**src/rtl/serial_addsub.sv**
```systemverilog
// Bit-serial adder/subtractor: one full-adder/full-subtractor cell, LSB first,
// WIDTH cycles per operation with a start/busy/done handshake.
module serial_addsub #(
  parameter int WIDTH = 8
) (
  input  logic             clk,
  input  logic             rst_n,
  input  logic             start,
  input  logic             op_sub,
  input  logic [WIDTH-1:0] a,
  input  logic [WIDTH-1:0] b,
  output logic             busy,
  output logic             done,
  output logic [WIDTH-1:0] result,
  output logic             c_out
);
  localparam int CW = $clog2(WIDTH);

  typedef enum logic [1:0] {IDLE, RUN, DONE} state_t;

  state_t           state_q, state_d;
  logic [WIDTH-1:0] a_q, a_d, b_q, b_d, sh_q, sh_d, result_q, result_d;
  logic             sub_q, sub_d, flag_q, flag_d, cout_q, cout_d;
  logic [CW-1:0]    cnt_q, cnt_d;

  logic x, y, s_bit, c_bit, last;

  // One-bit cell: sum/difference bit is shared, carry vs borrow differs.
  assign x     = a_q[0];
  assign y     = b_q[0];
  assign s_bit = x ^ y ^ flag_q;
  assign c_bit = sub_q ? ((~x & y) | (flag_q & ~(x ^ y)))
                       : ((x & y) | (flag_q & (x ^ y)));
  assign last  = (cnt_q == CW'(WIDTH - 1));

  always_comb begin
    state_d  = state_q;
    a_d      = a_q;
    b_d      = b_q;
    sub_d    = sub_q;
    flag_d   = flag_q;
    cnt_d    = cnt_q;
    sh_d     = sh_q;
    result_d = result_q;
    cout_d   = cout_q;
    case (state_q)
      IDLE: begin
        if (start) begin
          a_d     = a;
          b_d     = b;
          sub_d   = op_sub;
          flag_d  = 1'b0;
          cnt_d   = '0;
          sh_d    = '0;
          state_d = RUN;
        end
      end
      RUN: begin
        a_d    = a_q >> 1;
        b_d    = b_q >> 1;
        flag_d = c_bit;
        cnt_d  = cnt_q + CW'(1);
        sh_d   = {s_bit, sh_q[WIDTH-1:1]};
        if (last) begin
          // Architectural outputs only move on completion so they stay stable
          // through the next operation.
          result_d = {s_bit, sh_q[WIDTH-1:1]};
          cout_d   = c_bit;
          state_d  = DONE;
        end
      end
      DONE:    state_d = IDLE;
      default: state_d = IDLE;
    endcase
  end

  always_ff @(posedge clk or negedge rst_n) begin
    if (!rst_n) begin
      state_q  <= IDLE;
      a_q      <= '0;
      b_q      <= '0;
      sub_q    <= 1'b0;
      flag_q   <= 1'b0;
      cnt_q    <= '0;
      sh_q     <= '0;
      result_q <= '0;
      cout_q   <= 1'b0;
    end else begin
      state_q  <= state_d;
      a_q      <= a_d;
      b_q      <= b_d;
      sub_q    <= sub_d;
      flag_q   <= flag_d;
      cnt_q    <= cnt_d;
      sh_q     <= sh_d;
      result_q <= result_d;
      cout_q   <= cout_d;
    end
  end

  assign busy   = (state_q == RUN);
  assign done   = (state_q == DONE);
  assign result = result_q;
  assign c_out  = cout_q;
endmodule

```
**config.mk**
```make
export PLATFORM = asap7
export DESIGN_NAME = serial_addsub
export DESIGN_NICKNAME = d
export VERILOG_FILES = /design/src/rtl/serial_addsub.sv
export SDC_FILE = /design/constraint.sdc
export NUM_CORES = 1
export LEC_CHECK = 0
export ABC_CLOCK_PERIOD_IN_PS = 230
export BUFFER_PORTS_ARGS = -buffer_cell BUFx2_ASAP7_75t_R
export CORE_MARGIN = 1
export CORE_UTILIZATION = 39
export CORNER = TC
export DETAILED_ROUTE_END_ITERATION = 8
export PLACE_DENSITY = 0.69
export SYNTH_ARGS = -nofsm -noshare
export SYNTH_HDL_FRONTEND = slang
export SYNTH_SLANG_ARGS = --single-unit
```
**constraint.sdc**
```tcl
# times in ps, capacitances in fF
create_clock -name clk -period 230 [get_ports clk]
set_clock_uncertainty 5 [all_clocks]
set_input_delay 0 -clock clk [delete_from_list [all_inputs] [get_ports clk]]
set_output_delay 0 -clock clk [all_outputs]
set_load 5 [all_outputs]
```
; Word-level counts from Yosys, hierarchy flattened
; Index checks and enable logic that the tools add are counted.
[op_classes]
addsub = 1
eq_ne = 5
n_reduce_logical = 6
n_mux = 14
bitwise = 10
[ops]
columns = operator, count
row1 = $pmux 8 s2, 3
row2 = $mux 8, 3
row3 = $reduce_and 2->1, 4
row4 = $pmux 3 s2, 1
row5 = $and 1x1->1, 4
row6 = $mux 2, 2
row7 = $pmux 2 s2, 1
row8 = $add 3x1->3 const B, 1
row9 = $eq 3x3->1 const B, 1
row10 = $mux 3, 1
row11 = $eq 2x1->1 const B, 1
row12 = $eq 2x2->1 const B, 1
row13 = $logic_not 2->1, 1
row14 = $mux 1, 2
row15 = $ne 2x1->1 const B, 1
row16 = $ne 2x2->1 const B, 1
row17 = $not 1->1, 2
row18 = $or 1x1->1, 2
row19 = $pmux 1 s2, 1
row20 = $reduce_bool 2->1, 1
row21 = $xor 1x1->1, 2
[totals]
word_cells = 45
output_inout_bits = 11
regBits = 40
input_bits = 20

; Depth between registers and ports, before layout
; Gate-level depths: netlist of the first run.
[depth]
word_depth = 6
depth_mapped = 6
mapped_depth_nobuf = 5

; Least setup slack after synthesis of the first run
; OpenSTA, ideal clock, no wires.
[synth_path]
kind = reg2reg
startpoint = reg state_q[1]
endpoint = reg b_q[0]
setup_slack_ps = -10.4
path_buffers = 1
arrival_ps = 210.2
setup_time_ps = 25.2
path_stages_with_launch = 6
path_cell_list = DFFASRHQNx1 > INVx2 > BUFx3 > OR3x1 > OA211x2 > AOI21x1
[synth_via]
elab_chain_len = 3
word_cells_on_any_way = 6
classes_between = eq/ne (2) / mux (1) / reduce/logical (3)
[synth_lines]
columns = element, line
row1 = start: declaration, 21  ; state_t state_q, state_d;
row2 = start signal: assignment, 89  ; state_q <= state_d;
row3 = $eq 2x1->1 or $logic_not 2->1 (tied branches), 46  ; case (state_q)
row4 = $reduce_bool 2->1 (no line) or $ne 2x2->1 (tied branches), -
row5 = $reduce_and 2->1 (no line), -
row6 = end signal: assignment, 81  ; b_q <= '0;
row7 = end signal: assignment, 91  ; b_q <= b_d;
row8 = end: declaration, 22  ; logic [WIDTH-1:0] a_q, a_d, b_q, b_d, sh_q, sh_d, result_q, result_d;
; Several ways; a longest one is shown, not always the timed one.
; A chain may end at the register's enable or synchronous reset.

; Worst setup path in the final report of the first run
[layout_path]
startpoint = reg state_q[1]
endpoint = reg a_q[3]
[layout_via]
elab_chain_len = 3
word_cells_on_any_way = 6
classes_between = eq/ne (2) / mux (1) / reduce/logical (3)
[layout_lines]
columns = element, line
row1 = $eq 2x1->1 or $logic_not 2->1 (tied branches), 46
row2 = $reduce_bool 2->1 (no line) or $ne 2x2->1 (tied branches), -
row3 = $reduce_and 2->1 (no line), -
row4 = end signal: assignment, 80  ; a_q <= '0;
row5 = end signal: assignment, 90  ; a_q <= a_d;
row6 = end: declaration, 22
; Several ways; a longest one is shown, not always the timed one.

==> flow_summary.toml, run 1 <==
[worst_setup_path]
start_kind = "flip-flop"
worstPathMaxFanout = 7
critPathTopFamily = "flip-flops"
crit_arrival_ps = 259
cp.required_ps = 261
max_stage_delay_ps = 70
crit_top_cell = "BUFx3"
r2r-start = "state_q[1]"
cp_slowest_cell = "DFFASRHQNx1"
crit_buf_inv = 3
crit_path_end_kind = "flip-flop"
path_cells = "BUFx3, NAND2x2, INVx3, BUFx3, OA211x2, AOI21x1"
setup.worst_path.start = "state_q[1]"
crit_type = "flip-flop to flip-flop"

[clock_tree]
cts-buffers-inserted = 5
cts_buffer_depth = 2
root_buffer = "BUFx2"
cts_sinks = 39
cts_tree = "done"
clock_latency_ps = 54
htree_num_levels = 2
clkTransAtPathRegs_ps = 37

[layout]
nets = 324
seqCellArea_um2 = 14.8
multiInputGateArea_um2 = 10.8
diodes = 0
fillers = 369
fin_util_pct = 56.6
syn_to_final_growth_pct = 38.0
layout-drive-gt1-share_pct = 45.2
layout_common_cells = "BUFx2 (74), DFFASRHQNx1 (39), TIEHIx1 (39)"
layout_commonest_cell = "BUFx2"

[power]
irDropWorstVdd_mv = 6.56
p_seq_share_pct = 35.3
power_density_nw_per_um2 = 30200
p_int_mw = 0.710
clkPwrFrac_pct = 10.6
p_comb_share_pct = 54.1
sw_frac_of_total_pct = 38.7
power_mw = 1.16
p_sw_mw = 0.448
p_leak_nw = 25.4

[sta]
fmax_ghz = 4.38
drv_slew = 0
slew_headroom_pct = 48.7
tightest_slew_ps = 164
rsz0062_at_grt = "yes"
setup_viol = 0
fin_crit_ps = 228
setup_ws_ps = 1.81
finalHoldViolCount = 0
period_share_pct = 99.2

[global_route]
grt_use_total_pct = 6.04
grt_start_max_net_pins = 40
overflow = 0
grt_pass1_wl_um = 858
grt_pass1_vias = 2005

[drt]
drc = 0
vias_per_cell = 5.81
drtPass1Iterations = 3
drt-total-wl_um = 524
vias = 2119
ant_nets = 0
wire_per_inst_um = 1.44
drt_iter0_drc = 43

[synthesis]
async_reset_ff_share_pct = 100
post-synth-top-area-cell = "DFFASRHQNx1"
synth_warnings = 1
syn_area_um2 = 27.8
syn_area_per_cell_um2 = 0.156
synth_cell_types = 24
synth_area_leaders = "DFFASRHQNx1 (53%), AOI21x1 (5.5%), OA211x2 (5.5%), INVx1 (4.6%), OA21x2 (4.4%)"
synth_ff_type = "DFFASRHQNx1"
yosysTopAreaCellShare_pct = 53.2
ys_seq_elements = 39
syn_inst = 178
yosysSeqAreaShare_pct = 53.2

[floorplanning]
ios = 31
start_util_pct = 41.0
dieArea_um2 = 109
core_um2 = 67.8
die_w_um = 10.4
die_h_um = 10.4
num_rows = 30

[place]
portBuffers = 30
pre_cts_ws_ps = 3.06
dp_hpwl_um = 343
place_congestion = 0.523

[worst_hold_path]
hp-class = "input port to flip-flop"
worstHoldStart = "op_sub"

[flow_run]
cap_violations = 0

[outcome]
outcome = "finished clean"
==> power groups by stage <==
| stage | registers [mW] | clock network, mW | logic [mW] |
|---|---|---|---|
| global route | 0.414 | 0.129 | 0.657 |
| CTS | 0.408 | 0.124 | 0.602 |
| global placement | 0.414 | 0 | 0.575 |
| detailed placement | 0.415 | 0 | 0.578 |
| finish | 0.409 | 0.123 | 0.626 |
| floorplan | 0.413 | 0 | 0.490 |
==> synthesized netlist by cell type (4+ instances only) <==
cell type and count:
AO21x1 6, OAI22x1 8, AO22x1 4, INVx1 29
OR3x1 13, DFFASRHQNx1 39, OA21x2 12, BUFx3 5
AOI21x1 13, BUFx2 4, NAND2x1 11, OA211x2 13
==> cell type report <==
cell class | instances | area share (%)
Inverter | 30 | 3.57
Sequential cell | 39 | 38.6
Tie cell | 39 | 4.45
Multi-Input combinational cell | 99 | 28.2
Timing Repair Buffer | 89 | 18.4
Timing Repair inverter | 1 | 0.152
Clock inverter | 1 | 0.190
Tap cell | 60 | 4.56
Clock buffer | 7 | 1.94
==> repair_timing <==
| action | 4_1_cts | 5_1_grt |
|---|---|---|
| endpoints found under the setup margin | 11 | 25 |
| setup buffers | 0 | 4 |
| cloned | 1 | 2 |
| endpoints found under the hold margin | 57 | 0 |
| hold buffers | 41 | 0 |
| gates resized for setup | 3 | 9 |
| pin swaps | 3 | 4 |
==> worst min-delay path, delay by kind of cell <==
kind | cells | cell delay, ps
buf+inv | 4 | 67
compound gates | 1 | 19
==> logic make-up after synthesis <==
group,Yosys count,share of synthesized area [%]
other,1,0.157
DFF,39,53.2
adders and majority gates,1,0.472
AOI/OAI and AO/OA,59,24.6
and+or+nand+nor,34,11.0
buffers and inverters,41,8.87
xor gates and xnor gates,3,1.73
==> flip-flops by register name (all words and copies together) (netlist names) <==
name     count
c_out        1
cnt_q        3
a_q          8
sh_q         7
state_q      2
result       8
b_q          8
flag_q       1
sub_q        1
==> worst paths after layout <==
path | end | slack (ps) | cells past startpoint
max | a_q[3] | 2 | 6
max in group asynchronous | a_q[7] | 169 | 4
max reg2reg | a_q[3] | 2 | 6
min reg2reg | a_q[3] | 50 | 1
min in group asynchronous | result[0] | 13 | 4
min | sub_q | 5 | 5
==> stage by stage <==
step,instance area (um2),TNS [ps],hold slack (ps),std cells
global route,38.3,-16.9,4.83,365
floorplan,29.6,-9.83,-26.2,216
finish,38.3,0,5.45,365
CTS,37.5,-15.7,6.10,359
detailed placement,33.6,0,22.4,309
global placement,33.6,0,21.8,309
==> layer usage <==
layer  vias to the layer above  wire (um)  global-route usage (%)  share of wire [%]
M7                           -          0                       0                  0
M6                           0          0                       0                  0
M5                           0         31                    3.17                5.9
M4                          31         42                    1.43                8.0
M3                         118        263                    12.2                 50
M2                        1159        186                    12.8                 35
M1                         811          -                       -                  -
Note: power is estimated with default switching activity, not from simulation.
==> run 2: changes to the inputs <==
--- a/config.mk
+++ b/config.mk
@@ -10,6 +10,7 @@
 export CORE_MARGIN = 1
 export CORE_UTILIZATION = 39
 export CORNER = TC
+export CTS_BUF_LIST = BUFx2_ASAP7_75t_R BUFx4_ASAP7_75t_R BUFx8_ASAP7_75t_R
 export DETAILED_ROUTE_END_ITERATION = 8
 export PLACE_DENSITY = 0.69
 export SYNTH_ARGS = -nofsm -noshare
==> run 2 against run 1 <==
Largest cell class unchanged. Count of clock-buffer cells in the layout down 1. Utilization fell by 0.32 points. Critical path type unchanged. The run now ends with negative hold slack unresolved. Highest routed layer unchanged. Largest power group unchanged. Clock power is 15% lower.
==> flow_summary.toml, run 2 (synthesis results as in run 1) <==
[layout]
syn_to_final_growth_pct = 37.2
multiInputGateArea_um2 = 10.8
layout_commonest_cell = "BUFx2"
stdcell_count = 364
nets = 323
fillers = 371
layout_common_cells = "BUFx2 (73), DFFASRHQNx1 (39), TIEHIx1 (39)"
layout-drive-gt1-share_pct = 45.1
seqCellArea_um2 = 14.8
diodes = 0

[floorplanning]
num_rows = 30
start_util_pct = 41.0
die_h_um = 10.4
dieArea_um2 = 109
die_w_um = 10.4
ios = 31
core_um2 = 67.8

[clock_tree]
cts_tree = "done"
clkTransAtPathRegs_ps = 38
cts_sinks = 39
htree_num_levels = 2
clock_latency_ps = 55
cts-buffers-inserted = 5
root_buffer = "BUFx2"
cts_buffer_depth = 2

[worst_setup_path]
r2r-start = "state_q[1]"
path_cells = "BUFx3, NAND2x2, INVx3, BUFx3, OA211x2, AOI21x1"
r2r-end = "a_q[3]"
critPathTopFamily = "flip-flops"
cp_slowest_cell = "DFFASRHQNx1"
max_stage_delay_ps = 70
r2r_cells = 6
crit_type = "flip-flop to flip-flop"
crit_buf_inv = 3
crit_top_cell = "BUFx3"
crit_arrival_ps = 258
rrSetupSlack_ps = 3
cp.required_ps = 261
worstPathMaxFanout = 7
start_kind = "flip-flop"
crit_path_end_kind = "flip-flop"

[sta]
drv_slew = 0
fin_tns_setup_ps = 0
whs_ps = -2.15
setup_ws_ps = 3.34
setup_viol = 0
slew_headroom_pct = 48.0
period_share_pct = 98.5
fin_crit_ps = 227
finalHoldViolCount = 2
fmax_ghz = 4.41
rsz0062_at_grt = "yes"
tightest_slew_ps = 166

[drt]
routed-wl-m3_um = 257
wire_per_inst_um = 1.42
drtPass1Iterations = 2
vias = 2076
wl_m4_um = 38
drt-total-wl_um = 518
drt_iter0_drc = 46
drc = 0
wl_m2_um = 191
ant_nets = 0
vias_per_cell = 5.70
top_layer_used = "M5"

[place]
place_congestion = 0.523
portBuffers = 30
placedCellCount = 309
pre_cts_ws_ps = 3.06
dp_hpwl_um = 343

[power]
p_leak_nw = 25.1
power_density_nw_per_um2 = 29800
irDropWorstVdd_mv = 5.93

[global_route]
grt_pass1_vias = 1997
overflow = 0
grt_use_total_pct = 5.98
grt_pass1_wl_um = 851
grt_start_max_net_pins = 40

[outcome]
outcome = "complete, but fails checks"
violations = "negative hold slack"

[flow_run]
cap_violations = 0

[worst_hold_path]
hp-class = "input port to asynchronous set/reset pin"
run 2: worst max path at each step:
stage	start	end	slack, ps	cells after the start
finish	state_q[1]	a_q[3]	3	6
global route	state_q[0]	busy	-3	4
CTS	state_q[1]	a_q[1]	-3	5
detailed placement	state_q[0]	result[6]	3	3
global placement	state_q[0]	b_q[5]	5	5
floorplan	state_q[1]	b_q[0]	-3	5
run 2: power by group:
part	internal (mW)	leakage [nW]	switching, mW
Combinational	0.316	17.7	0.309
Clock	0.0395	0.708	0.0655
Sequential	0.337	6.72	0.0710
run 2: cell type report:
class                   instances  share of cell area [%]
tie cells                      39                    4.47
clock inverters                 2                   0.344
well taps                      60                    4.59
repair buffers                 88                    18.3
inverters                      30                    3.59
flip-flops and latches         39                    38.8
multi-input cells              99                    28.4
clock buffers                   6                    1.41
repair inverters                1                   0.153
run 2: timing repair:
item,CTS,global route
gates resized for setup,3,9
cloned,1,2
hold endpoints to repair,57,0
setup buffers,0,4
setup endpoints to repair,11,25
pin swaps,3,3
hold buffers,40,0
run 2: tightest hold or removal path: cells and delay by family:
kind	cells	cell delay, ps
buf+inv	3	103
run 2: per-layer routing:
| layer | global-route usage [%] | up-vias |
|---|---|---|
| M7 | 0 | - |
| M6 | 0 | 0 |
| M5 | 3.28 | 0 |
| M4 | 1.43 | 31 |
| M3 | 11.9 | 102 |
| M2 | 12.8 | 1134 |
| M1 | - | 809 |
run 2: through the flow:
stage                     instance area, um2  utilization [%]  power [mW]
after floorplan                         29.6                -       0.903
after global placement                  33.6             49.6       0.990
after detailed placement                33.6             49.6       0.994
after CTS                               37.3             55.0        1.12
after global routing                    38.1             56.2        1.18
final                                   38.1             56.2        1.14
